File: src/rtl/ring_cnt_pkg.sv
// Shared constants and code-legality helpers for the ring/Johnson shift counter.
// Helpers take a MAX_W-wide vector plus the live width so any WIDTH <= MAX_W works.
package ring_cnt_pkg;

    localparam int MAX_W = 64;

    localparam logic MODE_RING    = 1'b0;
    localparam logic MODE_JOHNSON = 1'b1;
    localparam logic DIR_LEFT     = 1'b0;
    localparam logic DIR_RIGHT    = 1'b1;

    typedef logic [MAX_W-1:0] cnt_vec_t;

    function automatic cnt_vec_t home(input int width);
        home = {{(MAX_W-1){1'b0}}, (width > 0)};
    endfunction

    function automatic logic is_legal_ring(input cnt_vec_t c, input int width);
        int ones;
        ones = 0;
        for (int i = 0; i < MAX_W; i++) begin
            ones = ones + (((i < width) && c[i]) ? 1 : 0);
        end
        is_legal_ring = (ones == 1);
    endfunction

    // Johnson codes are a single run of ones: at most one adjacent-bit transition.
    function automatic logic is_legal_johnson(input cnt_vec_t c, input int width);
        int trans;
        trans = 0;
        for (int i = 0; i < MAX_W - 1; i++) begin
            trans = trans + (((i < width - 1) && (c[i] != c[i+1])) ? 1 : 0);
        end
        is_legal_johnson = (trans <= 1);
    endfunction

endpackage

File: src/rtl/ring_cnt_prescaler.sv
// Step-rate prescaler: ticks every div_i+1 enabled cycles; clear_i restarts the count.
import ring_cnt_pkg::*;

module ring_cnt_prescaler #(
    parameter int PRESCALE_W = 16
) (
    input  logic                  clk_i,
    input  logic                  rst_n_i,
    input  logic                  en_i,
    input  logic                  clear_i,
    input  logic [PRESCALE_W-1:0] div_i,
    output logic                  tick_o
);

    logic [PRESCALE_W-1:0] pre_q;
    logic [PRESCALE_W-1:0] pre_d;

    // >= rather than == so a lowered div_i fires on the very next enabled cycle.
    assign tick_o = en_i & (pre_q >= div_i);

    always_comb begin
        pre_d = pre_q;
        if (clear_i) begin
            pre_d = '0;
        end else if (tick_o) begin
            pre_d = '0;
        end else if (en_i) begin
            pre_d = pre_q + PRESCALE_W'(1);
        end else begin
            pre_d = pre_q;
        end
    end

    always_ff @(posedge clk_i) begin
        if (!rst_n_i) begin
            pre_q <= '0;
        end else begin
            pre_q <= pre_d;
        end
    end

endmodule

File: src/rtl/ring_johnson_counter.sv
// WIDTH-bit ring / Johnson shift counter with prescaled stepping, parallel load,
// illegal-code detection and optional self-correction back to HOME.
import ring_cnt_pkg::*;

module ring_johnson_counter #(
    parameter int WIDTH       = 4,
    parameter int PRESCALE_W  = 16,
    parameter int AUTOCORRECT = 1
) (
    input  logic                  wb_clk_i,
    input  logic                  wb_rst_n_i,
    input  logic                  en_i,
    input  logic                  mode_i,
    input  logic                  dir_i,
    input  logic                  load_i,
    input  logic [WIDTH-1:0]      load_val_i,
    input  logic [PRESCALE_W-1:0] div_i,
    output logic [WIDTH-1:0]      count_o,
    output logic                  tick_o,
    output logic                  wrap_o,
    output logic                  err_o
);

    localparam logic [WIDTH-1:0] HOME = WIDTH'(home(WIDTH));

    logic [WIDTH-1:0] count_q, count_d;
    logic             tick_q, tick_d;
    logic             wrap_q, wrap_d;
    logic             err_q;
    logic [WIDTH-1:0] shift_s;
    logic             legal_s;
    logic             step_s;

    ring_cnt_prescaler #(
        .PRESCALE_W (PRESCALE_W)
    ) u_prescaler (
        .clk_i   (wb_clk_i),
        .rst_n_i (wb_rst_n_i),
        .en_i    (en_i),
        .clear_i (load_i),
        .div_i   (div_i),
        .tick_o  (step_s)
    );

    assign legal_s = (mode_i == MODE_JOHNSON) ? is_legal_johnson(MAX_W'(count_q), WIDTH)
                                              : is_legal_ring(MAX_W'(count_q), WIDTH);

    always_comb begin
        shift_s = count_q;
        case ({mode_i, dir_i})
            {MODE_RING,    DIR_LEFT }: shift_s = {count_q[WIDTH-2:0], count_q[WIDTH-1]};
            {MODE_RING,    DIR_RIGHT}: shift_s = {count_q[0], count_q[WIDTH-1:1]};
            {MODE_JOHNSON, DIR_LEFT }: shift_s = {count_q[WIDTH-2:0], ~count_q[WIDTH-1]};
            {MODE_JOHNSON, DIR_RIGHT}: shift_s = {~count_q[0], count_q[WIDTH-1:1]};
            default:                   shift_s = count_q;
        endcase
    end

    // Load beats a tick; a tick from an illegal code corrects to HOME without flagging a wrap.
    always_comb begin
        count_d = count_q;
        tick_d  = 1'b0;
        wrap_d  = 1'b0;
        if (load_i) begin
            count_d = load_val_i;
        end else if (step_s) begin
            tick_d = 1'b1;
            if ((AUTOCORRECT != 0) && !legal_s) begin
                count_d = HOME;
            end else begin
                count_d = shift_s;
                wrap_d  = (shift_s == HOME);
            end
        end else begin
            count_d = count_q;
        end
    end

    always_ff @(posedge wb_clk_i) begin
        if (!wb_rst_n_i) begin
            count_q <= HOME;
            tick_q  <= 1'b0;
            wrap_q  <= 1'b0;
            err_q   <= 1'b0;
        end else begin
            count_q <= count_d;
            tick_q  <= tick_d;
            wrap_q  <= wrap_d;
            err_q   <= ~legal_s;
        end
    end

    assign count_o = count_q;
    assign tick_o  = tick_q;
    assign wrap_o  = wrap_q;
    assign err_o   = err_q;

endmodule
File: config.mk
export PLATFORM = asap7
export DESIGN_NAME = ring_johnson_counter
export DESIGN_NICKNAME = d
export VERILOG_FILES = /design/src/rtl/ring_cnt_pkg.sv /design/src/rtl/ring_cnt_prescaler.sv /design/src/rtl/ring_johnson_counter.sv
export SDC_FILE = /design/constraint.sdc
export NUM_CORES = 1
export LEC_CHECK = 0
export BUFFER_PORTS_ARGS = -buffer_cell BUFx2_ASAP7_75t_R
export CORE_UTILIZATION = 51
export CORNER = WC
export CTS_BUF_LIST = BUFx4_ASAP7_75t_R BUFx8_ASAP7_75t_R BUFx16f_ASAP7_75t_R
export DETAILED_ROUTE_END_ITERATION = 8
export PLACE_DENSITY = 0.76
export SYNTH_ARGS = -nofsm -noshare
export SYNTH_HDL_FRONTEND = slang
export SYNTH_HIERARCHICAL = 1
export SYNTH_MINIMUM_KEEP_SIZE = 0
export SYNTH_SLANG_ARGS = --single-unit
File: constraint.sdc
# times in ps, capacitances in fF
create_clock -name wb_clk_i -period 530 [get_ports wb_clk_i]
set_input_delay 26.5 -clock wb_clk_i [delete_from_list [all_inputs] [get_ports wb_clk_i]]
set_output_delay 26.5 -clock wb_clk_i [all_outputs]
set_load 5 [all_outputs]
==> results of run 1 <==
cell type report:
class | instances | area [um2]
inverters | 15 | 1.108
fillers | 252 | 18.47
repair buffers | 45 | 3.281
clock buffers | 3 | 0.3062
well taps | 50 | 1.458
flip-flops and latches | 23 | 6.707
multi-input cells | 137 | 15.99
clock inverters | 1 | 0.05832
logic make-up after synthesis:
family,count (synthesis)
simple gates,78
compound gates,31
buf+inv,30
xor+xnor,24
flops,23
fa+ha+maj,4
per-layer routing:
layer | vias to the layer above | track usage
M1 | 749 | -
M4 | 22 | 0.01758
M7 | - | 0
M2 | 971 | 0.1468
M6 | 0 | 0
M5 | 0 | 0.02165
M3 | 81 | 0.1329
worst register-to-register path, stage by stage, from the launching register on:
cell and delay, ps:
DFFHQNx1_ASAP7_75t_R 99, XNOR2x2_ASAP7_75t_R 63, OR4x1_ASAP7_75t_R 64, OR4x1_ASAP7_75t_R 57, AO21x2_ASAP7_75t_R 48, NAND2x2_ASAP7_75t_R 26, AND3x1_ASAP7_75t_R 55, AND5x1_ASAP7_75t_R 63
state kept, by name, indices dropped and copies added (netlist names):
name / count
u_prescaler/pre_q: 16
count_o: 4
err_o: 1
tick_o: 1
wrap_o: 1
power by group through the flow:
stage	Sequential, mW	Clock (mW)	Combinational (mW)
after floorplan	0.0434	0	0.0147
after global placement	0.0443	0	0.0166
after detailed placement	0.0443	0	0.0167
after CTS	0.0426	0.0214	0.0169
after global routing	0.0427	0.0222	0.0175
final	0.0427	0.0208	0.0169
cells in the final DEF, fill, tap and decap left out, types with 2 or more instances in the layout:
cell type	n
AND2x2_ASAP7_75t_R	9
AND3x1_ASAP7_75t_R	5
AND4x1_ASAP7_75t_R	7
AND4x2_ASAP7_75t_R	4
AND5x1_ASAP7_75t_R	5
AO21x1_ASAP7_75t_R	11
AO21x2_ASAP7_75t_R	2
AO221x1_ASAP7_75t_R	2
AO31x2_ASAP7_75t_R	3
AO32x1_ASAP7_75t_R	3
BUFx2_ASAP7_75t_R	45
BUFx4_ASAP7_75t_R	3
DFFHQNx1_ASAP7_75t_R	23
INVx1_ASAP7_75t_R	12
INVx2_ASAP7_75t_R	2
MAJx2_ASAP7_75t_R	4
NAND2x1_ASAP7_75t_R	5
NOR2x1_ASAP7_75t_R	4
OA22x2_ASAP7_75t_R	2
OAI21x1_ASAP7_75t_R	4
OR2x2_ASAP7_75t_R	7
OR3x1_ASAP7_75t_R	14
OR4x1_ASAP7_75t_R	6
OR4x2_ASAP7_75t_R	2
OR5x1_ASAP7_75t_R	5
XNOR2x2_ASAP7_75t_R	14
XOR2x2_ASAP7_75t_R	9
metrics by stage:
step	hold WS (ps)	setup TNS, ps
after CTS	4.519	0
after floorplan	31.79	-4.621
final	5.169	0
after global routing	5.204	0
after detailed placement	72.90	0
after global placement	72.97	0
worst paths after layout:
| kind | cells after the start | to | slack (ps) | start |
|---|---|---|---|---|
| worst min-delay path | 2 | count_o[0] | 5 | load_i |
| worst max-delay path | 7 | wrap_o | 34 | u_prescaler/pre_q[15] |
| worst min register to register | 2 | u_prescaler/pre_q[3] | 131 | u_prescaler/pre_q[3] |
| worst max register to register | 7 | wrap_o | 34 | u_prescaler/pre_q[15] |
timing repair:
action | in CTS | in global routing
endpoints found under the setup margin | 0 | 0
hold buffers | 2 | 0
hold endpoints to repair | 6 | 0
==> impl_summary.log, run 1 <==
INFO  metric clk_root_buffer_cell = BUFx4_ASAP7_75t_R
INFO  metric netlist.area_leader.share = 0.2617
INFO  metric ys_async_sr_fraction = 0
INFO  metric vias_per_cell = 6.653
INFO  metric netSwitchingFraction = 0.2658
INFO  metric finalSetupViolCount = 0
INFO  metric max-clock-path-buffers = 2
INFO  metric finalClockSkew = 5.091 ps
INFO  metric cts-htree-levels = 1
INFO  metric end_kind = flop
INFO  metric synth.ff_latch_count = 23
INFO  metric start_util = 0.5409
INFO  metric totalWireLength = 427 um
INFO  metric avgSynthCellArea = 0.1349 um2
INFO  metric io-pin-count = 33
INFO  metric max_slew_margin = 0.3934
INFO  metric cell_with_the_most_instances_after_synthesis = DFFHQNx1_ASAP7_75t_R
INFO  metric yosys.area_share.adder = 0.02048
INFO  metric critPathMaxFanout = 6
INFO  metric clkSinkCount = 23
INFO  metric vdd_drop_max = 0.001051 V
INFO  metric die_h = 9.089 um
INFO  metric first_global_vias = 1754
INFO  metric synthesis.area = 25.63 um2
INFO  metric setup.worst_path.start_class = flop
INFO  metric clk_latency = 77 ps
INFO  metric power.share.combinational = 0.210
INFO  metric xor_and_xnor_fraction_of_the_mapped_netlist_area = 0.1507
INFO  metric synth_compound_area_frac = 0.1473
INFO  metric global_route_wire_length_before_repair = 705 um
INFO  metric core-area = 47.39 um2
INFO  metric rsz0062_at_grt = false
INFO  metric design.die.area = 82.61 um2
INFO  metric half_perimeter_wire_length_after_detailed_placement = 338.6 um
INFO  metric maxClockFrequency = 2015 MHz
INFO  metric num_cts_buffers = 3
INFO  metric finish.cell_count_without_fillers = 274
INFO  metric synth_cell_types = 41
INFO  metric cpMaxStageDelayCell = DFFHQNx1_ASAP7_75t_R
INFO  metric final_cycle_utilization_of_the_critical_path = 0.9362
INFO  metric area_delta_synth_final = 12.80%
INFO  metric post_synth_and_or_nand_nor_area_fraction = 0.3032
INFO  metric power.static_leakage = 350.4 nW
INFO  metric drt-initial-drc-count = 10
INFO  metric share_of_post_route_cells_with_drive_strength_above_1 = 0.5089
INFO  metric criticalPathCategory = reg -> reg
INFO  metric main_combinational_cell_family_by_area_after_synthesis = simple AND/OR/NAND/NOR gates
INFO  metric cp_top_family = simple AND/OR/NAND/NOR gates
INFO  metric groute.usage.overall = 0.06590
INFO  metric post_synth_inst_count = 190
INFO  metric postRouteAntennaNets = 0
INFO  metric final_weighted_congestion_in_routability_driven_placement = 0.5056
INFO  metric type_of_the_most_critical_hold_path = in -> reg
INFO  metric dominantRegCellSynth = DFFHQNx1_ASAP7_75t_R
INFO  metric ys_top_cells_by_count = DFFHQNx1_ASAP7_75t_R, OR3x1_ASAP7_75t_R, XNOR2x2_ASAP7_75t_R, INVx1_ASAP7_75t_R, AO21x1_ASAP7_75t_R
INFO  metric cp_slowest_stage_delay = 99 ps
INFO  metric timing.critical_path.cells = XNOR2x2 > OR4x1 > OR4x1 > AO21x2 > NAND2x2 > AND3x1 > AND5x1
INFO  metric grt_start_max_net_pins = 17
INFO  metric syn_nets = 216
INFO  metric post_cts.resized_instances = 0
INFO  metric io_buffers = 32
INFO  metric crit_path_frequent_cell = OR4x1_ASAP7_75t_R
INFO  metric place.detailed.instances = 268
INFO  metric grt-ovfl-total = 0
INFO  metric drcViolationCount = 0
INFO  metric timing.final.crit_period = 496.2 ps
INFO  metric num_rows = 25
INFO  metric power.share.clock = 0.259
INFO  metric p_per_area = 2777 nW/um2
INFO  metric instance_area_at_placement = 28.40 um2
INFO  metric ys_warn_count = 33
INFO  metric floorplan.die.width = 9.089 um
INFO  metric post-route-worst-setup-slack = 33.80 ps
INFO  metric n_antenna_cell = 0
INFO  metric cts_setup_buffers = 0
INFO  metric m4WireLength = 32 um
INFO  metric report.final.slew_viol_count = 0
INFO  metric dr.pass1.iters = 3
INFO  metric tritoncts = done
INFO  metric timing.final.hold_violations = 0
INFO  metric required = 585 ps
INFO  metric dr_total_vias = 1823
INFO  metric fin_nets = 251
INFO  metric final_area = 28.91 um2
INFO  metric final_core_util = 0.6102
INFO  metric synth_area_leaders = DFFHQNx1_ASAP7_75t_R, XNOR2x2_ASAP7_75t_R, XOR2x2_ASAP7_75t_R, OR3x1_ASAP7_75t_R, AO21x1_ASAP7_75t_R
INFO  metric routed-wl-m3 = 207 um
INFO  metric drt-m2-wl = 168 um
INFO  metric worst_slew_pin_slew = 194.1 ps
INFO  metric net-switching-power = 0.02135 mW
INFO  metric max_cap_viol = 0
INFO  metric internal_pwr_total = 0.05860 mW
INFO  metric totalPowerFinal = 0.08030 mW
INFO  metric pwr-share-seq = 0.531
INFO  metric worstPathBufferInverterCount = 0
INFO  metric critPathArrivalTime = 551 ps
INFO  metric status = complete, no violations
INFO  metric cts.reportedPaths.clkPinSlew = 39 ps
INFO  metric synth-seq-area-share = 0.2617
INFO  metric detailedPlace.worstSlack = 40.16 ps
INFO  metric wl_per_cell = 1.558 um
INFO  metric routed.top_layer = M5
INFO  metric synthDominantAreaCellType = DFFHQNx1_ASAP7_75t_R
(Power assumes the default switching activity.)
==> run 2: changes to the inputs <==
--- a/config.mk
+++ b/config.mk
@@ -6,6 +6,7 @@
 export NUM_CORES = 1
 export LEC_CHECK = 0
 export BUFFER_PORTS_ARGS = -buffer_cell BUFx2_ASAP7_75t_R
+export CORE_ASPECT_RATIO = 1.1
 export CORE_UTILIZATION = 51
 export CORNER = WC
 export CTS_BUF_LIST = BUFx4_ASAP7_75t_R BUFx8_ASAP7_75t_R BUFx16f_ASAP7_75t_R
==> run 2 against run 1 <==
Compared with the run above:
- first-iteration DRC count increased to 3.3 times the previous value
- maximum frequency increased by 0.16%
- sequential share of layout area decreased by 0.070 points
- utilization decreased by 1.6 points
- register-to-register slack about the same
- die area about the same
- largest power group unchanged
- highest routed layer unchanged
==> impl_summary.log, run 2 (synthesized netlist as in run 1, its figures left out) <==
INFO  metric floorplan.die.width = 8.759 um (was 9.089 um)
INFO  metric dr.pass1.iters = 3 (unchanged)
INFO  metric net-switching-power = 0.02071 mW (was 0.02135 mW)
INFO  metric max_slew_margin = 0.3954 (was 0.3934)
INFO  metric layout.filler_cells = 286 (was 252)
INFO  metric drcViolationCount = 0 (unchanged)
INFO  metric setup.worst_path.start_class = flop (unchanged)
INFO  metric timing.critical_path.cells = XNOR2x2 > OR5x1 > AO21x1 > AO21x2 > NAND2x2 > AND3x1 > AND5x1 (was XNOR2x2 > OR4x1 > OR4x1 > AO21x2 > NAND2x2 > AND3x1 > AND5x1)
INFO  metric tritoncts = done (unchanged)
INFO  metric dr_total_vias = 1784 (was 1823)
INFO  metric start_util = 0.5251 (was 0.5409)
INFO  metric clk_latency = 75 ps (was 77 ps)
INFO  metric io_buffers = 32 (unchanged)
INFO  metric internal_pwr_total = 0.06084 mW (was 0.05860 mW)
INFO  metric totalWireLength = 421 um (was 427 um)
INFO  metric finalClockSkew = 4.308 ps (was 5.091 ps)
INFO  metric drt-initial-drc-count = 33 (was 10)
INFO  metric num_cts_buffers = 3 (unchanged)
INFO  metric finalSetupViolCount = 0 (unchanged)
INFO  metric cts_setup_buffers = 0 (unchanged)
INFO  metric cp_slowest_stage_delay = 108 ps (was 99 ps)
INFO  metric routed-wl-m3 = 206 um (was 207 um)
INFO  metric vdd_drop_max = 0.0009493 V (was 0.001051 V)
INFO  metric hold_path_endpoint = count_o[0] (unchanged)
INFO  metric most_frequent_cells_in_the_layout = BUFx2_ASAP7_75t_R, DFFHQNx1_ASAP7_75t_R, OR3x1_ASAP7_75t_R, XNOR2x2_ASAP7_75t_R, INVx1_ASAP7_75t_R (unchanged)
INFO  metric groute.usage.overall = 0.06608 (was 0.06590)
INFO  metric clk_root_buffer_cell = BUFx4_ASAP7_75t_R (unchanged)
INFO  metric netSwitchingFraction = 0.2529 (was 0.2658)
INFO  metric first_global_vias = 1794 (was 1754)
INFO  metric timing.final.hold_violations = 0 (unchanged)
INFO  metric core-area = 48.81 um2 (was 47.39 um2)
INFO  metric cts.reportedPaths.clkPinSlew = 37 ps (was 39 ps)
INFO  metric power.static_leakage = 349.8 nW (was 350.4 nW)
INFO  metric end_kind = flop (unchanged)
INFO  metric n_antenna_cell = 0 (unchanged)
INFO  metric drt-m2-wl = 170 um (was 168 um)
INFO  metric worst-r2r-setup-slack = 35 ps (was 34 ps)
INFO  metric die_h = 9.435 um (was 9.089 um)
INFO  metric r2r_end = wrap_o (unchanged)
INFO  metric criticalPathCategory = reg -> reg (unchanged)
INFO  metric num_rows = 27 (was 25)
INFO  metric detailedPlace.worstSlack = 41.33 ps (was 40.16 ps)
INFO  metric design.die.area = 82.64 um2 (was 82.61 um2)
INFO  metric totalPowerFinal = 0.08190 mW (was 0.08030 mW)
INFO  metric post_cts.resized_instances = 0 (unchanged)
INFO  metric hold-path-cell-count = 2 (unchanged)
INFO  metric type_of_the_most_critical_hold_path = in -> reg (unchanged)
INFO  metric worstPathBufferInverterCount = 0 (unchanged)
INFO  metric required = 585 ps (about the same)
INFO  metric top_register = u_prescaler/pre_q (unchanged)
INFO  metric io-pin-count = 33 (unchanged)
INFO  metric cts-htree-levels = 1 (unchanged)
INFO  metric grt_start_max_net_pins = 17 (unchanged)
INFO  metric clkSinkCount = 23 (unchanged)
INFO  metric min-delay-start = load_i (unchanged)
INFO  metric timing.final.crit_period = 495.4 ps (was 496.2 ps)
INFO  metric share_of_post_route_cells_with_drive_strength_above_1 = 0.5067 (was 0.5089)
INFO  metric maxClockFrequency = 2019 MHz (was 2015 MHz)
INFO  metric global_route_wire_length_before_repair = 728 um (was 705 um)
INFO  metric largest_register_ffs = 16 (unchanged)
INFO  metric fin_nets = 250 (was 251)
INFO  metric final_cycle_utilization_of_the_critical_path = 0.9347 (was 0.9362)
INFO  metric power.share.clock = 0.274 (was 0.259)
INFO  metric m4WireLength = 25 um (was 32 um)
INFO  metric area_delta_synth_final = 13.14% (was 12.80%)
INFO  metric final_weighted_congestion_in_routability_driven_placement = 0.5234 (was 0.5056)
INFO  metric post_cts_hold_buffer_count = 2 (unchanged)
INFO  metric report.final.slew_viol_count = 0 (unchanged)
INFO  metric max_cap_viol = 0 (unchanged)
INFO  metric cp_top_family = simple AND/OR/NAND/NOR gates (unchanged)
INFO  metric critPathArrivalTime = 550 ps (was 551 ps)
INFO  metric status = complete, no violations (unchanged)
INFO  metric regToRegStartpoint = u_prescaler/pre_q[4] (was u_prescaler/pre_q[15])
INFO  metric wl_per_cell = 1.520 um (was 1.558 um)
INFO  metric rsz0062_at_grt = false (unchanged)
INFO  metric r2r_cells = 7 (unchanged)
INFO  metric critical_path_cell_count = 7 (unchanged)
INFO  metric grt-ovfl-total = 0 (unchanged)
INFO  metric postRouteAntennaNets = 0 (unchanged)
INFO  metric final_common_cell = BUFx2_ASAP7_75t_R (unchanged)
INFO  metric pwr-share-seq = 0.521 (was 0.531)
INFO  metric worst_slew_pin_slew = 193.5 ps (was 194.1 ps)
INFO  metric max-clock-path-buffers = 2 (unchanged)
INFO  metric post-route-worst-setup-slack = 34.59 ps (was 33.80 ps)
INFO  metric half_perimeter_wire_length_after_detailed_placement = 338.7 um (was 338.6 um)
INFO  metric p_per_area = 2824 nW/um2 (was 2777 nW/um2)
INFO  metric critPathMaxFanout = 6 (unchanged)
INFO  metric final_core_util = 0.5941 (was 0.6102)
INFO  metric power.share.combinational = 0.205 (was 0.210)
INFO  metric cpMaxStageDelayCell = DFFHQNx1_ASAP7_75t_R (unchanged)
INFO  metric vias_per_cell = 6.440 (was 6.653)
run 2: per-stage QoR:
stage	area, um2	hold slack, ps	setup TNS (ps)	std cells
6_report	29.00	5.072	0	277
5_1_grt	29.00	4.477	0	277
4_1_cts	29.00	4.254	0	277
3_5_place_dp	28.45	74.02	0	271
3_3_place_gp	28.45	73.49	0	271
2_1_floorplan	25.69	31.79	-4.621	190
run 2: final cells by class:
| cell class | instances | area [um2] | area share |
|---|---|---|---|
| clock buffers | 4 | 0.4082 | 0.01408 |
| inverters | 15 | 1.108 | 0.03821 |
| multi-input cells | 137 | 15.99 | 0.5515 |
| flip-flops and latches | 23 | 6.707 | 0.2313 |
| well taps | 54 | 1.575 | 0.05430 |
| repair buffers | 44 | 3.208 | 0.1106 |
run 2: worst max path at each step:
stage | start | endpoint | slack (ps)
5_1_grt | u_prescaler/pre_q[15] | wrap_o | 25
2_1_floorplan | u_prescaler/pre_q[13] | count_o[1] | -2
4_1_cts | u_prescaler/pre_q[4] | wrap_o | 37
3_3_place_gp | u_prescaler/pre_q[4] | wrap_o | 44
3_5_place_dp | u_prescaler/pre_q[4] | wrap_o | 41
6_report | u_prescaler/pre_q[4] | wrap_o | 35
run 2: metal layers:
metal / part of all wire / vias to the layer above / global-route usage
M7: 0 / - / 0
M6: 0 / 0 / 0
M5: 0.043 / 0 / 0.02626
M4: 0.059 / 19 / 0.01390
M3: 0.49 / 73 / 0.1365
M2: 0.40 / 945 / 0.1434
M1: - / 747 / -
run 2: power groups by stage:
stage	Clock (mW)	Combinational, mW	Sequential, mW
after floorplan	0	0.0147	0.0434
after global placement	0	0.0166	0.0443
after detailed placement	0	0.0166	0.0443
after CTS	0.0228	0.0169	0.0427
after global routing	0.0236	0.0176	0.0427
final	0.0224	0.0168	0.0427
==> run 3: changes to the inputs <==
--- a/config.mk
+++ b/config.mk
@@ -11,9 +11,8 @@
 export CORNER = WC
 export CTS_BUF_LIST = BUFx4_ASAP7_75t_R BUFx8_ASAP7_75t_R BUFx16f_ASAP7_75t_R
 export DETAILED_ROUTE_END_ITERATION = 8
-export PLACE_DENSITY = 0.76
+export PLACE_DENSITY = 0.77
+export REMOVE_ABC_BUFFERS = 1
 export SYNTH_ARGS = -nofsm -noshare
 export SYNTH_HDL_FRONTEND = slang
-export SYNTH_HIERARCHICAL = 1
-export SYNTH_MINIMUM_KEEP_SIZE = 0
 export SYNTH_SLANG_ARGS = --single-unit
==> run 3 against run 2 <==
Compared with the run above:
- first-iteration DRC count grew 91%
- utilization grew 3.3 points
- maximum frequency grew 1.4%
- synthesized cell count shrank 3.7%
- area after synthesis shrank 10%
- critical endpoint is now u_prescaler.pre_q[9]
- highest routed layer unchanged
==> impl_summary.log, run 3 <==
INFO  metric cts-htree-levels = 1 (unchanged)
INFO  metric post_cts.resized_instances = 0 (unchanged)
INFO  metric synth.ff_latch_count = 23 (unchanged)
INFO  metric global_route_wire_length_before_repair = 672 um (was 728 um)
INFO  metric end_kind = flop (unchanged)
INFO  metric main_combinational_cell_family_by_area_after_synthesis = simple AND/OR/NAND/NOR gates (unchanged)
INFO  metric dr.pass1.iters = 2 (was 3)
INFO  metric max_slew_margin = 0.6017 (was 0.3954)
INFO  metric finish.cell_count_without_fillers = 267 (was 277)
INFO  metric max_cap_viol = 0 (unchanged)
INFO  metric wl_per_cell = 1.513 um (was 1.520 um)
INFO  metric required = 606 ps (was 585 ps)
INFO  metric maxClockFrequency = 2047 MHz (was 2019 MHz)
INFO  metric cts.reportedPaths.clkPinSlew = 37 ps (about the same)
INFO  metric ys_top_cells_by_count = DFFHQNx1_ASAP7_75t_R, NAND2x1_ASAP7_75t_R, AND3x1_ASAP7_75t_R, INVx1_ASAP7_75t_R (was DFFHQNx1_ASAP7_75t_R, OR3x1_ASAP7_75t_R, XNOR2x2_ASAP7_75t_R, INVx1_ASAP7_75t_R, AO21x1_ASAP7_75t_R)
INFO  metric start_util = 0.5356 (was 0.5251)
INFO  metric groute.usage.overall = 0.06920 (was 0.06608)
INFO  metric half_perimeter_wire_length_after_detailed_placement = 327.9 um (was 338.7 um)
INFO  metric io-pin-count = 33 (unchanged)
INFO  metric yosys.area_share.adder = 0.02278 (was 0.02048)
INFO  metric core-area = 43.01 um2 (was 48.81 um2)
INFO  metric dr_total_vias = 1740 (was 1784)
INFO  metric design.die.area = 76.08 um2 (was 82.64 um2)
INFO  metric report.final.slew_viol_count = 0 (unchanged)
INFO  metric cell_with_the_most_instances_after_synthesis = DFFHQNx1_ASAP7_75t_R (unchanged)
INFO  metric place.detailed.instances = 259 (was 271)
INFO  metric n_antenna_cell = 0 (unchanged)
INFO  metric vias_per_cell = 6.517 (was 6.440)
INFO  metric vdd_drop_max = 0.001081 V (was 0.0009493 V)
INFO  metric num_rows = 25 (was 27)
INFO  metric final_common_cell = BUFx2_ASAP7_75t_R (unchanged)
INFO  metric postRouteAntennaNets = 0 (unchanged)
INFO  metric synth_compound_area_frac = 0.1873 (was 0.1473)
INFO  metric status = complete, no violations (unchanged)
INFO  metric finalClockSkew = 4.128 ps (was 4.308 ps)
INFO  metric ys_async_sr_fraction = 0 (unchanged)
INFO  metric cts_setup_buffers = 0 (unchanged)
INFO  metric netlist.area_leader.share = 0.2911 (was 0.2617)
INFO  metric synth-seq-area-share = 0.2911 (was 0.2617)
INFO  metric post_synth_and_or_nand_nor_area_fraction = 0.3323 (was 0.3032)
INFO  metric totalWireLength = 404 um (was 421 um)
INFO  metric synth_area_leaders = DFFHQNx1_ASAP7_75t_R, XNOR2x2_ASAP7_75t_R, NAND2x1_ASAP7_75t_R, AND3x1_ASAP7_75t_R, OA211x2_ASAP7_75t_R (was DFFHQNx1_ASAP7_75t_R, XNOR2x2_ASAP7_75t_R, XOR2x2_ASAP7_75t_R, OR3x1_ASAP7_75t_R, AO21x1_ASAP7_75t_R)
INFO  metric most_frequent_cells_in_the_layout = BUFx2_ASAP7_75t_R, DFFHQNx1_ASAP7_75t_R, NAND2x1_ASAP7_75t_R, AND3x1_ASAP7_75t_R, INVx1_ASAP7_75t_R (was BUFx2_ASAP7_75t_R, DFFHQNx1_ASAP7_75t_R, OR3x1_ASAP7_75t_R, XNOR2x2_ASAP7_75t_R, INVx1_ASAP7_75t_R)
INFO  metric dominantRegCellSynth = DFFHQNx1_ASAP7_75t_R (unchanged)
INFO  metric criticalPathCategory = reg -> reg (unchanged)
INFO  metric synth_cell_types = 33 (was 41)
INFO  metric first_global_vias = 1669 (was 1794)
INFO  metric grt-ovfl-total = 0 (unchanged)
INFO  metric layout.filler_cells = 233 (was 286)
INFO  metric synthDominantAreaCellType = DFFHQNx1_ASAP7_75t_R (unchanged)
INFO  metric cp_top_family = simple AND/OR/NAND/NOR gates (unchanged)
INFO  metric clk_latency = 76 ps (was 75 ps)
INFO  metric setup-tns-final = 0 ps (unchanged)
INFO  metric p_per_area = 3054 nW/um2 (was 2824 nW/um2)
INFO  metric area_delta_synth_final = 17.15% (was 13.14%)
INFO  metric post_synth_inst_count = 183 (was 190)
INFO  metric ys_warn_count = 1 (was 33)
INFO  metric num_cts_buffers = 3 (unchanged)
INFO  metric floorplan.die.width = 8.408 um (was 8.759 um)
INFO  metric finalSetupViolCount = 0 (unchanged)
INFO  metric drt-initial-drc-count = 63 (was 33)
INFO  metric critPathArrivalTime = 565 ps (was 550 ps)
INFO  metric max-clock-path-buffers = 2 (unchanged)
INFO  metric rsz0062_at_grt = false (unchanged)
INFO  metric timing.final.hold_violations = 0 (unchanged)
INFO  metric die_h = 9.049 um (was 9.435 um)
INFO  metric post_cts_hold_buffer_count = 4 (was 2)
INFO  metric share_of_post_route_cells_with_drive_strength_above_1 = 0.4516 (was 0.5067)
INFO  metric io_buffers = 32 (unchanged)
INFO  metric tritoncts = done (unchanged)
INFO  metric worstPathBufferInverterCount = 0 (unchanged)
INFO  metric setup.worst_path.start_class = flop (unchanged)
INFO  metric critPathMaxFanout = 16 (was 6)
INFO  metric clkSinkCount = 23 (unchanged)
INFO  metric synthesis.area = 23.04 um2 (was 25.63 um2)
INFO  metric grt_start_max_net_pins = 17 (unchanged)
INFO  metric final_weighted_congestion_in_routability_driven_placement = 0.4903 (was 0.5234)
INFO  metric drcViolationCount = 0 (unchanged)
INFO  metric top_register = u_prescaler.pre_q (was u_prescaler/pre_q)
INFO  metric timing.final.crit_period = 488.5 ps (was 495.4 ps)
INFO  metric worst_slew_pin_slew = 127.5 ps (was 193.5 ps)
INFO  metric cp_slowest_stage_delay = 109 ps (was 108 ps)
INFO  metric final_cycle_utilization_of_the_critical_path = 0.9218 (was 0.9347)
INFO  metric largest_register_ffs = 16 (unchanged)
INFO  metric avgSynthCellArea = 0.1259 um2 (was 0.1349 um2)
INFO  metric clk_root_buffer_cell = BUFx4_ASAP7_75t_R (unchanged)
INFO  metric fin_nets = 244 (was 250)
INFO  metric timing.critical_path.cells = AND2x2 > OR5x1 > OR4x1 > AO21x2 > AND4x2 > OA211x2 (was XNOR2x2 > OR5x1 > AO21x1 > AO21x2 > NAND2x2 > AND3x1 > AND5x1)
INFO  metric xor_and_xnor_fraction_of_the_mapped_netlist_area = 0.1133 (was 0.1507)
INFO  metric type_of_the_most_critical_hold_path = in -> reg (unchanged)
INFO  metric cpMaxStageDelayCell = DFFHQNx1_ASAP7_75t_R (unchanged)
INFO  metric power.static_leakage = 315.7 nW (was 349.8 nW)
## run 3: kinds of logic (layout without fill, tap and decap cells)
| kind of cell | Yosys count | in the layout |
|---|---|---|
| adder cells (fa/ha/maj) | 4 | 4 |
| AO/OA/AOI/OAI | 36 | 36 |
| flip-flops | 23 | 23 |
| buffers and inverters | 21 | 55 |
| XOR/XNOR | 16 | 16 |
| AND/OR/NAND/NOR | 83 | 83 |
## run 3: area by class of cell
cell class              count  area, um2  share of cell area
clock buffers               4     0.4082             0.01513
inverters                  14     0.6124             0.02269
multi-input cells         139      15.10              0.5597
flip-flops and latches     23      6.707              0.2485
well taps                  50      1.458             0.05402
repair buffers             37      2.697             0.09995
## run 3: worst paths after layout
kind,start,to,slack (ps),cells after the start
setup / recovery,u_prescaler.pre_q[13],u_prescaler.pre_q[9],41,6
hold / removal,load_val_i[3],count_o[3],6,3
setup reg to reg,u_prescaler.pre_q[13],u_prescaler.pre_q[9],41,6
hold reg to reg,u_prescaler.pre_q[2],u_prescaler.pre_q[2],112,2
## run 3: tightest hold or removal path, delay by kind of cell
family,cells,cell delay (ps)
AO/OA/AOI/OAI,2,56
buffers and inverters,1,23
## run 3: layer usage
metal  wire, um  global-route usage  up-vias
M1            -                   -      709
M2          147              0.1396      912
M3          198              0.1441       97
M4           37             0.02844       22
M5           20             0.02342        0
M6            0                   0        0
M7            0                   0        -
## run 3: where the power goes
part / total, mW / internal, mW / switching, mW
Clock: 0.0224 / 0.0106 / 0.0117
Combinational: 0.0175 / 0.00903 / 0.00823
Sequential: 0.0425 / 0.0412 / 0.00128
## run 3: stage by stage
stage | power (mW) | area (um2) | setup WS, ps | hold WS, ps | utilization
after floorplan | 0.05556 | 22.42 | 59.45 | 30.41 | -
final | 0.08242 | 26.99 | 41.47 | 6.004 | 0.6275
after detailed placement | 0.06117 | 26.29 | 43.06 | 67.56 | 0.6112
after global routing | 0.08465 | 26.99 | 28.80 | 6.221 | 0.6275
after CTS | 0.08281 | 26.99 | 41.83 | 5.661 | 0.6275
after global placement | 0.06087 | 26.29 | 48.46 | 68.24 | 0.6112
